==> src/rtl/usb_pkg.sv <==
// Shared USB transmit-path definitions: encoder packet-type codes, payload
// widths and the arbiter state encoding.
package usb_pkg;

  localparam logic [1:0] PKT_NONE   = 2'b00;
  localparam logic [1:0] PKT_DATA   = 2'b01;
  localparam logic [1:0] PKT_TOKEN  = 2'b10;
  localparam logic [1:0] PKT_HSHAKE = 2'b11;

  localparam int DATA_W   = 88;
  localparam int TOKEN_W  = 24;
  localparam int HSHAKE_W = 8;

  typedef enum logic [1:0] {
    ST_IDLE,
    ST_ISSUE,
    ST_BUSY,
    ST_GAP
  } arb_state_t;

endpackage

==> src/rtl/tx_timer.sv <==
// Loadable down-counter with a zero flag; holds at zero instead of wrapping.
module tx_timer #(
  parameter int W = 11
) (
  input  logic         clk,
  input  logic         rst,
  input  logic         i_load,
  input  logic [W-1:0] i_value,
  input  logic         i_dec,
  output logic         o_zero
);

  logic [W-1:0] r_count;

  always_ff @(posedge clk or posedge rst) begin
    if (rst) begin
      r_count <= '0;
    end else if (i_load) begin
      r_count <= i_value;
    end else if (i_dec && (r_count != '0)) begin
      r_count <= r_count - 1'b1;
    end
  end

  assign o_zero = (r_count == '0);

endmodule

==> src/rtl/usb_tx_arbiter.sv <==
// Fixed-priority arbiter feeding the single USB bit-stream encoder, with a
// data starvation guard, inter-packet gap and encoder watchdog.
module usb_tx_arbiter
  import usb_pkg::*;
#(
  parameter int IPG      = 4,
  parameter int TIMEOUT  = 1024,
  parameter int MAX_SKIP = 3
) (
  input  logic                clk,
  input  logic                rst,
  input  logic                hs_req,
  input  logic [HSHAKE_W-1:0] hs_pkt,
  input  logic                tok_req,
  input  logic [TOKEN_W-1:0]  tok_pkt,
  input  logic                dat_req,
  input  logic [DATA_W-1:0]   dat_pkt,
  output logic                hs_gnt,
  output logic                tok_gnt,
  output logic                dat_gnt,
  output logic                done,
  output logic [1:0]          done_type,
  output logic                err,
  input  logic                enc_free,
  output logic [1:0]          enc_pkt_type,
  output logic [DATA_W-1:0]   enc_data,
  output logic [TOKEN_W-1:0]  enc_token,
  output logic [HSHAKE_W-1:0] enc_hshake
);

  localparam int TMAX = (IPG > TIMEOUT) ? IPG : TIMEOUT;
  localparam int TW   = $clog2(TMAX) + 1;
  localparam int SW   = (MAX_SKIP < 1) ? 1 : $clog2(MAX_SKIP + 1);
  localparam logic [TW-1:0] BUSY_LOAD = TW'(TIMEOUT - 1);
  localparam logic [TW-1:0] GAP_LOAD  = (IPG > 0) ? TW'(IPG - 1) : '0;
  localparam logic [SW-1:0] SKIP_MAX  = SW'(MAX_SKIP);

  arb_state_t          r_state, w_next;
  logic [1:0]          r_type, w_sel;
  logic [DATA_W-1:0]   r_data;
  logic [TOKEN_W-1:0]  r_token;
  logic [HSHAKE_W-1:0] r_hshake;
  logic [SW-1:0]       r_skip;
  logic                r_done, r_err;
  logic [1:0]          r_done_type;
  logic                w_load, w_dec, w_zero, w_complete, w_abort;
  logic [TW-1:0]       w_load_val;

  tx_timer #(.W(TW)) u_timer (
    .clk     (clk),
    .rst     (rst),
    .i_load  (w_load),
    .i_value (w_load_val),
    .i_dec   (w_dec),
    .o_zero  (w_zero)
  );

  always_ff @(posedge clk or posedge rst) begin
    if (rst) r_state <= ST_IDLE;
    else     r_state <= w_next;
  end

  // The timer serves BUSY as a watchdog and GAP as the spacing counter.
  always_comb begin
    w_next     = r_state;
    w_sel      = PKT_NONE;
    w_load     = 1'b0;
    w_load_val = '0;
    w_dec      = 1'b0;
    w_complete = 1'b0;
    w_abort    = 1'b0;
    case (r_state)
      ST_IDLE: begin
        if (enc_free) begin
          if (dat_req && (r_skip == SKIP_MAX)) w_sel = PKT_DATA;
          else if (hs_req)                     w_sel = PKT_HSHAKE;
          else if (tok_req)                    w_sel = PKT_TOKEN;
          else if (dat_req)                    w_sel = PKT_DATA;
          if (w_sel != PKT_NONE) w_next = ST_ISSUE;
        end
      end
      ST_ISSUE: begin
        w_load     = 1'b1;
        w_load_val = BUSY_LOAD;
        w_next     = ST_BUSY;
      end
      ST_BUSY: begin
        if (enc_free)    w_complete = 1'b1;
        else if (w_zero) w_abort    = 1'b1;
        else             w_dec      = 1'b1;
        if (w_complete || w_abort) begin
          if (IPG == 0) begin
            w_next = ST_IDLE;
          end else begin
            w_next     = ST_GAP;
            w_load     = 1'b1;
            w_load_val = GAP_LOAD;
          end
        end
      end
      ST_GAP: begin
        if (w_zero) w_next = ST_IDLE;
        else        w_dec  = 1'b1;
      end
      default: w_next = ST_IDLE;
    endcase
  end

  always_ff @(posedge clk or posedge rst) begin
    if (rst) begin
      r_type      <= PKT_NONE;
      r_data      <= '0;
      r_token     <= '0;
      r_hshake    <= '0;
      r_done      <= 1'b0;
      r_done_type <= PKT_NONE;
      r_err       <= 1'b0;
    end else begin
      if (w_sel != PKT_NONE) begin
        r_type <= w_sel;
        case (w_sel)
          PKT_DATA:  r_data   <= dat_pkt;
          PKT_TOKEN: r_token  <= tok_pkt;
          default:   r_hshake <= hs_pkt;
        endcase
      end
      r_done      <= w_complete;
      r_done_type <= w_complete ? r_type : PKT_NONE;
      r_err       <= w_abort;
    end
  end

  // Counts control grants that jumped ahead of a waiting data packet.
  always_ff @(posedge clk or posedge rst) begin
    if (rst) begin
      r_skip <= '0;
    end else if (!dat_req) begin
      r_skip <= '0;
    end else if (r_state == ST_ISSUE) begin
      if (r_type == PKT_DATA)    r_skip <= '0;
      else if (r_skip != SKIP_MAX) r_skip <= r_skip + 1'b1;
    end
  end

  assign enc_pkt_type = (r_state == ST_ISSUE) ? r_type : PKT_NONE;
  assign hs_gnt       = (r_state == ST_ISSUE) && (r_type == PKT_HSHAKE);
  assign tok_gnt      = (r_state == ST_ISSUE) && (r_type == PKT_TOKEN);
  assign dat_gnt      = (r_state == ST_ISSUE) && (r_type == PKT_DATA);
  assign done         = r_done;
  assign done_type    = r_done_type;
  assign err          = r_err;
  assign enc_data     = r_data;
  assign enc_token    = r_token;
  assign enc_hshake   = r_hshake;

endmodule
==> config.mk <==
export PLATFORM = ihp-sg13g2
export DESIGN_NAME = usb_tx_arbiter
export DESIGN_NICKNAME = d
export VERILOG_FILES = /design/src/rtl/usb_pkg.sv /design/src/rtl/tx_timer.sv /design/src/rtl/usb_tx_arbiter.sv
export SDC_FILE = /design/constraint.sdc
export NUM_CORES = 1
export LEC_CHECK = 0
export BUFFER_PORTS_ARGS = -buffer_cell sg13g2_buf_4
export CAP_MARGIN = 20
export CORE_ASPECT_RATIO = 1.2
export CORE_MARGIN = 30
export CORE_UTILIZATION = 53
export CTS_CLUSTER_DIAMETER = 100
export CTS_CLUSTER_SIZE = 5
export DETAILED_ROUTE_END_ITERATION = 10
export PLACE_DENSITY = 0.85
export SKIP_LAST_GASP = 1
export SYNTH_ARGS = -nofsm -noshare
export SYNTH_HDL_FRONTEND = slang
export SYNTH_HIERARCHICAL = 1
export SYNTH_SLANG_ARGS = --single-unit
==> constraint.sdc <==
create_clock -name clk -period 5 [get_ports clk]
set_input_delay 1 -clock clk [delete_from_list [all_inputs] [get_ports clk]]
set_output_delay 1 -clock clk [all_outputs]
set_load 0.01 [all_outputs]
## Word-level counts from Yosys, hierarchy flattened

Index checks and enable logic that the tools add are counted.

- Add/subtract/negate cells: 2
- Divide/modulo/power cells: 0
- Shifts and indexed selects: 0
- Reduce and logical (&&, ||, !) cells: 18
- $lt $le $gt $ge: 0
- Bitwise gates (word level): 1
- Eq/ne operators: 16
- Multiplexer cells: 35
- Multipliers: 0

Operators with widths:

| cell | count |
|---|---|
| $mux 2 | 18 |
| $mux 11 | 2 |
| $pmux 10 s2 | 1 |
| $eq 2x2->1 const B | 6 |
| $logic_not 11->1 | 1 |
| $mux 1 | 11 |
| $reduce_bool 11->1 | 1 |
| $sub 11x1->11 const B | 1 |
| $ne 2x2->1 const B | 4 |
| $pmux 2 s4 | 1 |
| $reduce_and 2->1 | 4 |
| $eq 2x1->1 const B | 3 |
| $reduce_bool 2->1 | 3 |
| $logic_and 1x1->1 | 5 |
| $ne 2x1->1 const B | 2 |
| $pmux 1 s2 | 2 |
| $reduce_and 4->1 | 1 |
| $ne 3x1->1 const B | 1 |
| $add 2x1->2 const B | 1 |
| $logic_not 2->1 | 1 |
| $reduce_or 2->1 | 1 |
| $logic_or 1x1->1 | 1 |
| $not 1->1 | 1 |

- Register bits after elaboration: 141
- Memories: 0
- Bits in latches: 0
- Bits of input ports: 126
- RAM bits: 0
- ROM bits: 0
- Output and inout bits: 129

## Logic depth before layout (Yosys ltp)

Gate-level depths: netlist of the first run.

- Depth in word-level cells: 12
- Gate-level depth with buffers: 11

## By module

The synthesis of the first run kept the hierarchy.

Modules (own cells, without submodules):

| module | area each (um^2) | seq. area each (um^2) | instances | cells an instance |
|---|---|---|---|---|
| usb_tx_arbiter | 9335.0 | 6368.5 | 1 | 314 |
| tx_timer | 1255.6 | 538.9 | 1 | 83 |

## Least setup slack after synthesis of the first run

Ideal clock, no wire load.

- Path kind: input-to-reg
- From: in enc_free
- To: reg u_timer.r_count[3]
- Buffers on the path: 3
- Data arrival time: 1.891 ns
- Slack: 2.977 ns
- Required time: 4.868 ns
- Stages: 9
- Path through: buf_4 > nor2b_1 > and2_1 > or3_1 > buf_1 > buf_1 > nor2_1 > nand3_1 > nand4_1

- Cells in the longest elaborated chain, start to end: 6
- Elaborated cells between the ends (all ways): 12
- Classes of those cells: mux (9); reduce/logical (3)

RTL lines:

| item | RTL line | RTL |
|---|---|---|
| from (decl) | usb_tx_arbiter.sv:24 | `input logic enc_free,` |
| $mux 1 | usb_tx_arbiter.sv:88 | `if (enc_free) w_complete = 1'b1;` |
| $mux 1 | usb_tx_arbiter.sv:72 | `case (r_state)` |
| $logic_or 1x1->1 * | usb_tx_arbiter.sv:91 | `if (w_complete \|\| w_abort) begin` |
| $mux 1 * | usb_tx_arbiter.sv:91 |  |
| $pmux 1 s2 * | usb_tx_arbiter.sv:72 |  |
| named net w_load | usb_tx_arbiter.sv:46 | `logic w_load, w_dec, w_zero, w_complete, w_abort;` |
| $mux 11 / $reduce_bool 2->1 (equally long branches) | - |  |
| to (signal assigned) | tx_timer.sv:19 | `r_count <= i_value;` |
| to (signal assigned) | tx_timer.sv:21 | `r_count <= r_count - 1'b1;` |
| to (decl) | tx_timer.sv:13 | `logic [W-1:0] r_count;` |

Mark *: on every way through the listed nets, which the timed path passes. The rest lies on a longest branch. The select of a mux whose other input is x is not followed.
A chain may end at the register's enable or synchronous reset.

## Worst setup path in the final report of the first run

- From: in dat_req
- To: reg r_data[6] (netlist: enc_data[6])

- Cells in the longest elaborated chain, start to end: 10
- Elaborated cells between the ends (all ways): 12
- Classes of those cells: eq/ne (1); mux (8); reduce/logical (3)

RTL lines:

| item | RTL line | RTL |
|---|---|---|
| from (decl) | usb_tx_arbiter.sv:16 | `input logic dat_req,` |
| $mux 1 | usb_tx_arbiter.sv:78 | `else if (dat_req) w_sel = PKT_DATA;` |
| $mux 2 | usb_tx_arbiter.sv:77 | `else if (tok_req) w_sel = PKT_TOKEN;` |
| $mux 2 | usb_tx_arbiter.sv:76 | `else if (hs_req) w_sel = PKT_HSHAKE;` |
| $mux 2 * | usb_tx_arbiter.sv:75 | `if (dat_req && (r_skip == SKIP_MAX)) w_sel = PKT_DATA;` |
| $mux 2 * | usb_tx_arbiter.sv:74 | `if (enc_free) begin` |
| $mux 2 * | usb_tx_arbiter.sv:72 |  |
| $mux 2 * | usb_tx_arbiter.sv:74 |  |
| $mux 2 * | usb_tx_arbiter.sv:72 |  |
| $eq 2x1->1 / $reduce_bool 2->1 (equally long branches) | usb_tx_arbiter.sv:121, usb_tx_arbiter.sv:119 |  |
| $reduce_and 2->1 (no line) * | - |  |
| to (signal assigned) | usb_tx_arbiter.sv:122 | `PKT_DATA: r_data <= dat_pkt;` |
| to (decl) | usb_tx_arbiter.sv:40 | `logic [DATA_W-1:0] r_data;` |

Mark *: on every way between the ends. The rest lies on a longest branch, timed or not. The select of a mux whose other input is x is not followed.

==> out/results.ini, run 1 <==
[yosys]
synth_compound_area_share_pct=2.021
synth_simple_gate_area_share_pct=6.819
avgSynthCellArea_um2=26.68
synth-seq-cells=141
yosysWarningCount=4
synth_comb_area_leader=multiplexers
synth_cell_type_count=30
muxShareOfSynthArea_pct=21.76
ys_seq_area_share_pct=65.22
syn_nets=523
syn_inst=397
syn_area_mm2=0.01059
ys.flop_type=dfrbpq_1
synth_xor_xnor_area_share_pct=0

[cells_and_area]
area_growth_pct=49.17
finalNetCount=854
design_area_mm2=0.01580
final_common_cell=buf_4
stdcell_count=739
insertedDiodeCount=0
drive_above_1_share_pct=41.68
layout_common_cells=254 x buf_4, 141 x dfrbpq_1, 127 x mux2_1

[run_status]
violations=max-fanout violations
status=finished, violations left

[clock_network]
clock_latency_ns=0.37
cts.clk_slew.worst_paths_ns=0.02
clock_path_buffers=3
ctsResizeCount=0
cts_hold_buf=0
clock-sinks=141
cts_buffers=49
cts_tree=done
htreeDepth=5
cts_setup_buffers=0
cts-root-buf=buf_8

[global_routing]
globalRouteOverflowTotal=0
antenna_found_initial=0
grt_max_degree=17
grt_use_total_pct=9.582
grt_pass1_wl_um=41440
grt_pass1_vias=4724

[setup_path]
r2r-end=u_timer/r_count[6]
critPathCaptureType=register
slowest_delay_ns=0.29
path_max_fanout=8
cp_slowest_cell=a21oi_2
reg2reg_from=u_timer/r_count[2]
ff2ff_setup_slack_ns=2.83
critPathArrivalTime_ns=2.66
reg2regPathDepth=11
cpMostUsedCell=buf_1
path_class=in2reg
crit_chain=buf_4 -> nand3_1 -> a21oi_2 -> buf_1 -> buf_1 -> buf_1 -> buf_1 -> mux2_1
worstPathRequired_ns=5.24
critPathLaunchType=input port

[timing]
tns_ns=0
fin_crit_sh_pct=48.48
fin_crit_ns=2.424
finClkSkew_ns=0.007434
maxSlewViolCount=0
tightest_slew_ns=0.6558
setup_viol=0
rsz0062_at_grt=false
hold_violations=0
drv_fanout=1
max_freq_mhz=412.5
relSlewSlack_pct=73.85

[placed_design]
hpwl_um=22800
place.gp.congestion=0.6171
place_area_mm2=0.01422
placed_cells=677
portBuffers=254

[floorplan]
std_cell_rows=40
initial_core_util_pct=54.45
tap_cells=0
fp.dieH_um=214.9
die_w_um=189.0
die_area_mm2=0.04062
fp.coreArea_mm2=0.01945
num_io_pins=255

[route]
drt-initial-drc-count=227
drt_pass1_iterations=4
drtAntennaViolNets=0
vias=4402
via_per_inst=5.957
wirelength_um=29480
wl_per_cell_um=39.90
drc=0

[min_path]
hold_depth=1
hold_class=reg2reg
whs_endpoint=done_type[1]
hold_path_startpoint=r_type[1]

[power_and_ir_drop]
leakage_nw=415.1
peakVddDrop_mv=5.046
power_per_cell_area_mw_per_mm2=214.2

[run]
cap_violations=0

## flip-flops by register name, summed over array words and instances (netlist names)
name / count
enc_data: 88
enc_hshake: 8
r_skip: 2
enc_token: 24
done: 1
u_timer/r_count: 11
r_state: 2
err: 1
done_type: 2
r_type: 2
## worst max path at each step
stage,startpoint,end,slack (ns),depth (start not counted)
6_report,dat_req,enc_data[6],2.58,8
5_1_grt,dat_req,enc_data[6],2.45,8
4_1_cts,dat_req,enc_data[6],2.56,8
3_5_place_dp,dat_req,enc_data[6],2.21,8
3_3_place_gp,dat_req,enc_data[10],2.30,8
2_1_floorplan,rst,done,1.57,1
## report_power, final
| group | total [mW] | switching (mW) | internal (mW) |
|---|---|---|---|
| combinational | 0.322 | 0.139 | 0.182 |
| sequential | 1.70 | 0.0472 | 1.65 |
| clock | 1.36 | 0.409 | 0.955 |
## area by class of cell
cell class	instances	area, um^2
Sequential cell	141	6907
Fill cell	599	3652
Clock buffer	49	1504
Clock inverter	13	70.76
Tie cell	1	7.258
Timing Repair Buffer	299	4013
Multi-Input combinational cell	226	3241
Inverter	10	54.43
## worst max-delay path, delay by kind of cell
| kind | cells | cell delay (ns) |
|---|---|---|
| buffers and inverters | 5 | 1.01 |
| and+or+nand+nor | 1 | 0.15 |
| AOI/OAI and AO/OA | 1 | 0.29 |
| muxes | 1 | 0.22 |
## cells in the mapped netlist, types with 6 or more instances
cell	number	area, um^2
dfrbpq_1	141	6907
nor2_1	12	87.09
mux2_1	127	2304
buf_8	7	165.1
nor2b_1	8	72.58
nand3_1	12	108.9
nand2_1	11	79.83
and2_1	9	81.65
nand2b_1	6	54.43
inv_1	10	54.43
o21ai_1	8	72.58
a21oi_1	6	54.43
## layer usage
layer	vias up	share of wire, %	global-route usage [%]	wire length [um]
Metal5	-	0.071	0	21
Metal3	96	42	14.07	12330
Metal4	4	1.7	0.08864	503
Metal1	2190	-	-	-
Metal2	2112	56	25.60	16630
## metrics by stage
stage	worst slack [ns]	total power, mW	util, %	hold WS (ns)
floorplan	1.570	1.865	-	0.2842
global placement	2.303	2.007	73.13	0.2999
detailed placement	2.208	2.024	73.13	0.3050
CTS	2.556	3.395	81.22	0.3115
global route	2.451	3.479	81.22	0.3258
finish	2.576	3.384	81.22	0.3118
## kinds of logic (layout without fill, tap and decap cells)
family | count (synthesis) | in the layout
DFF | 141 | 141
AOI/OAI and AO/OA | 21 | 21
other | 1 | 1
and+or+nand+nor | 78 | 78
buffers and inverters | 29 | 371
muxes | 127 | 127
(Power assumes the default switching activity.)
==> inputs of run 2 (changes only) <==
- ABC_AREA: not set -> 1
- CORE_UTILIZATION: 53 -> 51
- PLACE_DENSITY: 0.85 -> 0.8
- clock period: 5 -> 2.5 ns (I/O delays scaled with it)
==> out/results.ini, run 2 <==
[timing]
tightest_slew_ns=0.3471  ; was 0.6558 ns
max_freq_mhz=486.1
whs_ns=0.2837  ; was 0.3118 ns
finClkSkew_ns=0.004597  ; was 0.007434 ns
relSlewSlack_pct=86.16  ; was 73.85%
tns_ns=0  ; unchanged
fin_crit_ns=2.057
rsz0062_at_grt=false  ; unchanged
maxSlewViolCount=0  ; unchanged
setup_viol=0  ; unchanged
drv_fanout=1  ; unchanged
hold_violations=0  ; unchanged
fin_crit_sh_pct=82.28

[route]
wirelength_um=31840  ; was 29480 um
wl_per_cell_um=29.78  ; was 39.90 um
vias=6070  ; was 4402
drt-metal2-wl_um=17670  ; was 16630 um
drc=0  ; unchanged
drtAntennaViolNets=0  ; unchanged
via_per_inst=5.678  ; was 5.957
drt-initial-drc-count=434  ; was 227
wl_metal3_um=13540  ; was 12330 um
drt_pass1_iterations=5  ; was 4
route.metal4.wl_um=627  ; was 503 um

[power_and_ir_drop]
p_clk_share_pct=26.2  ; was 40.3%
switching_share_pct=24.55  ; was 17.61%
comb_power_share_pct=26.3  ; was 9.5%
p_seq_share_pct=47.6  ; was 50.2%
power_per_cell_area_mw_per_mm2=600.0  ; was 214.2 mW/mm^2
peakVddDrop_mv=13.35  ; was 5.046 mV
leakage_nw=518.9  ; was 415.1 nW
power.total_mw=10.33  ; was 3.384 mW
switching_power_mw=2.537  ; was 595.9 uW
p_int_mw=7.794  ; was 2.788 mW

[setup_path]
worstPathRequired_ns=2.74  ; was 5.24 ns
path_class=reg2reg  ; was in2reg
critPathCaptureType=register  ; unchanged
critPathArrivalTime_ns=2.30  ; was 2.66 ns
path_max_fanout=8  ; unchanged
critPathLaunchType=register  ; was input port

[yosys]
syn_nets=831  ; was 523
yosys-top-cells-count=263 x nand2_1, 141 x dfrbpq_1, 91 x nand4_1  ; was 141 x dfrbpq_1, 127 x mux2_1, 12 x nand3_1, 12 x nor2_1, 11 x nand2_1
syn_area_mm2=0.01187  ; was 0.01059 mm^2
syn_inst=705  ; was 397
yosysTopAreaCell=dfrbpq_1  ; unchanged
ys_seq_area_share_pct=58.18  ; was 65.22%
synthTopCellsByArea=dfrbpq_1 58%, nand2_1 16%, nand4_1 8.3%, nand3_1 3.5%, nand2_2 2.2%  ; was dfrbpq_1 65%, mux2_1 22%, buf_8 1.6%, buf_16 1.3%, nand3_1 1.0%
ys.flop_type=dfrbpq_1  ; unchanged
synth_cell_type_count=27  ; was 30
netlist.area_leader.share_pct=58.18  ; was 65.22%
avgSynthCellArea_um2=16.84  ; was 26.68 um^2
yosysWarningCount=4  ; unchanged
synth-seq-cells=141  ; unchanged
synth_most_common_cell=nand2_1  ; was dfrbpq_1

[min_path]
hold_class=reg2reg  ; unchanged

[global_routing]
grt_max_degree=17  ; unchanged
grt_pass1_wl_um=46550  ; was 41440 um
globalRouteOverflowTotal=0  ; unchanged
grt_pass1_vias=6053  ; was 4724
grt_use_total_pct=9.305  ; was 9.582%
antenna_found_initial=0  ; unchanged

[clock_network]
cts_tree=done  ; unchanged
clock_path_buffers=3  ; unchanged
htreeDepth=5  ; unchanged
cts-root-buf=buf_8  ; unchanged
cts_setup_buffers=0  ; unchanged
clock-sinks=141  ; unchanged
ctsResizeCount=0  ; unchanged
clock_latency_ns=0.36  ; was 0.37 ns
cts.clk_slew.worst_paths_ns=0.03  ; was 0.02 ns
cts_hold_buf=0  ; unchanged
cts_buffers=49  ; unchanged

[floorplan]
fp.dieH_um=227.1  ; was 214.9 um
num_io_pins=255  ; unchanged
std_cell_rows=44  ; was 40
fp.coreArea_mm2=0.02307  ; was 0.01945 mm^2
initial_core_util_pct=51.45  ; was 54.45%
die_area_mm2=0.04526  ; was 0.04062 mm^2
tap_cells=0  ; unchanged
die_w_um=199.3  ; was 189.0 um

[run]
cap_violations=0  ; unchanged

[cells_and_area]
drive_above_1_share_pct=31.71  ; was 41.68%
finalNetCount=1184  ; was 854
insertedDiodeCount=0  ; unchanged
final_common_cell=nand2_1  ; was buf_4
layout_common_cells=263 x nand2_1, 255 x buf_4, 141 x dfrbpq_1  ; was 254 x buf_4, 141 x dfrbpq_1, 127 x mux2_1
largest_reg_flops=88  ; unchanged
area_growth_pct=45.04  ; was 49.17%

[run_status]
status=finished, violations left  ; unchanged
violations=max-fanout violations  ; unchanged

[placed_design]
hpwl_um=26280  ; was 22800 um
place.gp.congestion=0.5982  ; was 0.6171
portBuffers=254  ; unchanged

-- run 2: metrics by stage --
stage	util, %	cells	cell area (um^2)	setup slack [ns]
after floorplan	-	705	11870	0.6547
after global placement	67.80	1007	15640	0.5374
after detailed placement	67.80	1007	15640	0.4662
after CTS	74.63	1069	17220	0.4546
after global routing	74.63	1069	17220	0.2697
final	74.63	1069	17220	0.4430
-- run 2: path summary, 6_finish.rpt --
check                                     endpoint  slack [ns]  cells after the start               start
min in group asynchronous       u_timer/r_count[2]        0.45                      2                 rst
max in group asynchronous             enc_data[33]        1.39                      5                 rst
worst max-delay path            u_timer/r_count[1]        0.44                     13  u_timer/r_count[0]
worst min register to register        enc_data[21]        0.28                      2        enc_data[21]
worst max register to register  u_timer/r_count[1]        0.44                     13  u_timer/r_count[0]
worst min-delay path                  enc_data[21]        0.28                      2        enc_data[21]
-- run 2: area by class of cell --
cell class	instances	area, um^2
clock inverter	13	70.76
inverter	25	139.7
multi-input combinational	484	4146
timing repair buffer	356	4443
sequential	141	6907
fill	998	5853
clock buffer	49	1504
tie	1	7.258
-- run 2: routing by layer --
metal	track usage (%)	vias up	share of wire (%)
Metal1	-	3188	-
Metal2	24.35	2773	56
Metal3	13.97	109	43
Metal4	0	0	2.0
Metal5	0	-	0
-- run 2: power by group through the flow --
stage               registers (mW)  logic, mW  clock network, mW
finish                        4.91       2.71               2.70
detailed placement            4.93       2.72                  0
CTS                           4.92       2.75               2.72
floorplan                     5.01      0.995                  0
global placement              4.90       2.67                  0
global route                  5.00       2.97               2.84
-- run 2: worst max-delay path: stages, from the launching register on --
cell and delay (ns):
dfrbpq_1 0.22, nor2_2 0.08, nand4_1 0.17, nor4_2 0.20, nand4_1 0.20, inv_1 0.09
nor3_1 0.11, nor2_1 0.24, buf_1 0.17, buf_1 0.18, nand2_1 0.10, o21ai_1 0.06
nand2_1 0.08, nand2_1 0.04
-- run 2: cells by family (layout without fill, tap and decap cells) --
family / after synthesis / in the layout / share of synthesized area, %
AND/OR/NAND/NOR: 458 / 458 / 32.75
AO/OA/AOI/OAI: 22 / 22 / 1.681
buffers and inverters: 79 / 443 / 6.832
XOR/XNOR: 4 / 4 / 0.4891
flip-flops: 141 / 141 / 58.18
other: 1 / 1 / 0.06113
==> inputs of run 3 (changes only) <==
- ABC_AREA: 1 -> 0
- CORE_UTILIZATION: 51 -> 49
- PLACE_DENSITY: 0.8 -> 0.79
- clock period: 2.5 -> 2.1 ns (I/O delays scaled with it)
==> out/results.ini, run 3 (same netlist as run 1, synthesis figures left out) <==
[global_routing]
use_metal4_pct=0  ; unchanged
grt_pass1_vias=4712  ; was 6053
grt_pass1_wl_um=39280  ; was 46550 um
gr-usage-metal2_pct=21.48  ; was 24.35%
antenna_found_initial=0  ; unchanged
grtUsagemetal3_pct=13.71  ; was 13.97%
globalRouteOverflowTotal=0  ; unchanged
grt_max_degree=17  ; unchanged
top_usage_layer=Metal2  ; unchanged
grt_use_total_pct=8.602  ; was 9.305%

[clock_network]
ctsResizeCount=0  ; unchanged
cts-root-buf=buf_8  ; unchanged
htreeDepth=5  ; unchanged
cts_tree=done  ; unchanged
clock_latency_ns=0.36  ; about the same
cts_hold_buf=0  ; unchanged
cts_buffers=49  ; unchanged
clock-sinks=141  ; unchanged
cts_setup_buffers=0  ; unchanged
clock_path_buffers=3  ; unchanged
cts.clk_slew.worst_paths_ns=0.03  ; about the same

[floorplan]
std_cell_rows=42  ; was 44
num_io_pins=255  ; unchanged
initial_core_util_pct=49.81  ; was 51.45%
tap_cells=0  ; unchanged
die_w_um=194.2  ; was 199.3 um
die_area_mm2=0.04293  ; was 0.04526 mm^2
fp.dieH_um=221.0  ; was 227.1 um
fp.coreArea_mm2=0.02126  ; was 0.02307 mm^2

[placed_design]
portBuffers=254  ; unchanged
placed_cells=684  ; was 1007
place_ws_ns=0.2654  ; was 0.4662 ns
hpwl_um=22540  ; was 26280 um
place.gp.congestion=0.6320  ; was 0.5982

[timing]
setup_slack_ns=0.2374  ; was 0.4430 ns
drv_fanout=1  ; unchanged
fin_crit_sh_pct=88.70  ; was 82.28%
tightest_slew_ns=0.3254  ; was 0.3471 ns
setup_viol=0  ; unchanged
relSlewSlack_pct=87.02  ; was 86.16%
hold_violations=0  ; unchanged
rsz0062_at_grt=false  ; unchanged
maxSlewViolCount=0  ; unchanged
finClkSkew_ns=0.004864  ; was 0.004597 ns
fin_crit_ns=1.863  ; was 2.057 ns
max_freq_mhz=536.9  ; was 486.1 MHz
tns_ns=0  ; unchanged

[setup_path]
critPathCaptureType=register  ; unchanged
slowest_delay_ns=0.28  ; was 0.24 ns
critPathLaunchType=register  ; unchanged
critPathArrivalTime_ns=2.10  ; was 2.30 ns
cp_slowest_cell=nor4_2  ; was nor2_1
cpMostUsedCell=nand3_1  ; was nand2_1
crit_chain=nor4_2 -> nand3_1 -> inv_1 -> nand2_1 -> nor3_1 -> or3_1 -> buf_1 -> nand2b_1 -> a21o_1 -> nand3_1  ; was nor2_2 -> nand4_1 -> nor4_2 -> nand4_1 -> inv_1 -> nor3_1 -> nor2_1 -> buf_1 -> buf_1 -> nand2_1 -> o21ai_1 -> nand2_1 -> nand2_1
worstPathRequired_ns=2.34  ; was 2.74 ns
path_max_fanout=8  ; unchanged
path_class=reg2reg  ; unchanged

[run_status]
status=finished, violations left  ; unchanged
violations=max-fanout violations  ; unchanged

[route]
vias=4290  ; was 6070
wirelength_um=27890  ; was 31840 um
drtAntennaViolNets=0  ; unchanged
drt_pass1_iterations=4  ; was 5
wl_per_cell_um=37.39  ; was 29.78 um
via_per_inst=5.751  ; was 5.678
drc=0  ; unchanged
drt-initial-drc-count=226  ; was 434

[run]
cap_violations=0  ; unchanged

[cells_and_area]
stdcell_count=746  ; was 1069
final_common_cell=buf_4  ; was nand2_1
area_growth_pct=50.03  ; was 45.04%
layout_common_cells=256 x buf_4, 141 x dfrbpq_1, 127 x mux2_1  ; was 263 x nand2_1, 255 x buf_4, 141 x dfrbpq_1
drive_above_1_share_pct=42.36  ; was 31.71%
finalNetCount=861  ; was 1184
insertedDiodeCount=0  ; unchanged
fillers=809  ; was 998
largest_reg_flops=88  ; unchanged

[power_and_ir_drop]
power_per_cell_area_mw_per_mm2=506.2  ; was 600.0 mW/mm^2
peakVddDrop_mv=4.069  ; was 13.35 mV
leakage_nw=509.1  ; was 518.9 nW

[min_path]
hold_class=in2reg  ; was reg2reg

[run 3: routing by layer]
metal | routed length, um | vias to the layer above | share of wire, %
Metal1 | - | 2204 | -
Metal5 | 0 | - | 0
Metal2 | 14750 | 2044 | 53
Metal3 | 12850 | 42 | 46
Metal4 | 288 | 0 | 1.0
[run 3: worst paths after layout]
kind	startpoint	end	slack, ns	cells after the start
max in group asynchronous	rst	enc_data[27]	1.12	5
worst max-delay path	u_timer/r_count[2]	u_timer/r_count[4]	0.24	10
worst max register to register	u_timer/r_count[2]	u_timer/r_count[4]	0.24	10
worst min register to register	enc_data[2]	enc_data[2]	0.32	1
min in group asynchronous	rst	u_timer/r_count[3]	0.34	2
worst min-delay path	enc_free	err	0.22	2
[run 3: cell type report]
type                            instances  area, um^2  share of cell area, %
Multi-Input combinational cell        226        3241                  20.40
Inverter                               10       56.25                 0.3540
Timing Repair Buffer                  306        4102                  25.82
Clock buffer                           49        1504                  9.467
Clock inverter                         13       70.76                 0.4454
Sequential cell                       141        6907                  43.47
Tie cell                                1       7.258                0.04568
[run 3: worst max-delay path, delay by kind of cell (launching register included)]
family	cells	cell delay (ns)
AND/OR/NAND/NOR	7	1.12
flip-flops	1	0.22
buffers and inverters	2	0.33
AO/OA/AOI/OAI	1	0.08
[run 3: power by group]
| part | total [mW] | switching (mW) | internal, mW |
|---|---|---|---|
| clock | 3.24 | 0.963 | 2.27 |
| sequential | 4.04 | 0.113 | 3.93 |
| combinational | 0.762 | 0.327 | 0.435 |
| total | 8.04 | 1.40 | 6.64 |
[run 3: through the flow]
stage               area [um^2]  total power, mW  util, %  hold slack (ns)
floorplan                 10590            4.427        -           0.2842
global placement          14310            4.783    67.32           0.3018
detailed placement        14310            4.822    67.32           0.3083
CTS                       15890            8.067    74.73           0.2061
global route              15890            8.276    74.73           0.2021
finish                    15890            8.042    74.73           0.2200
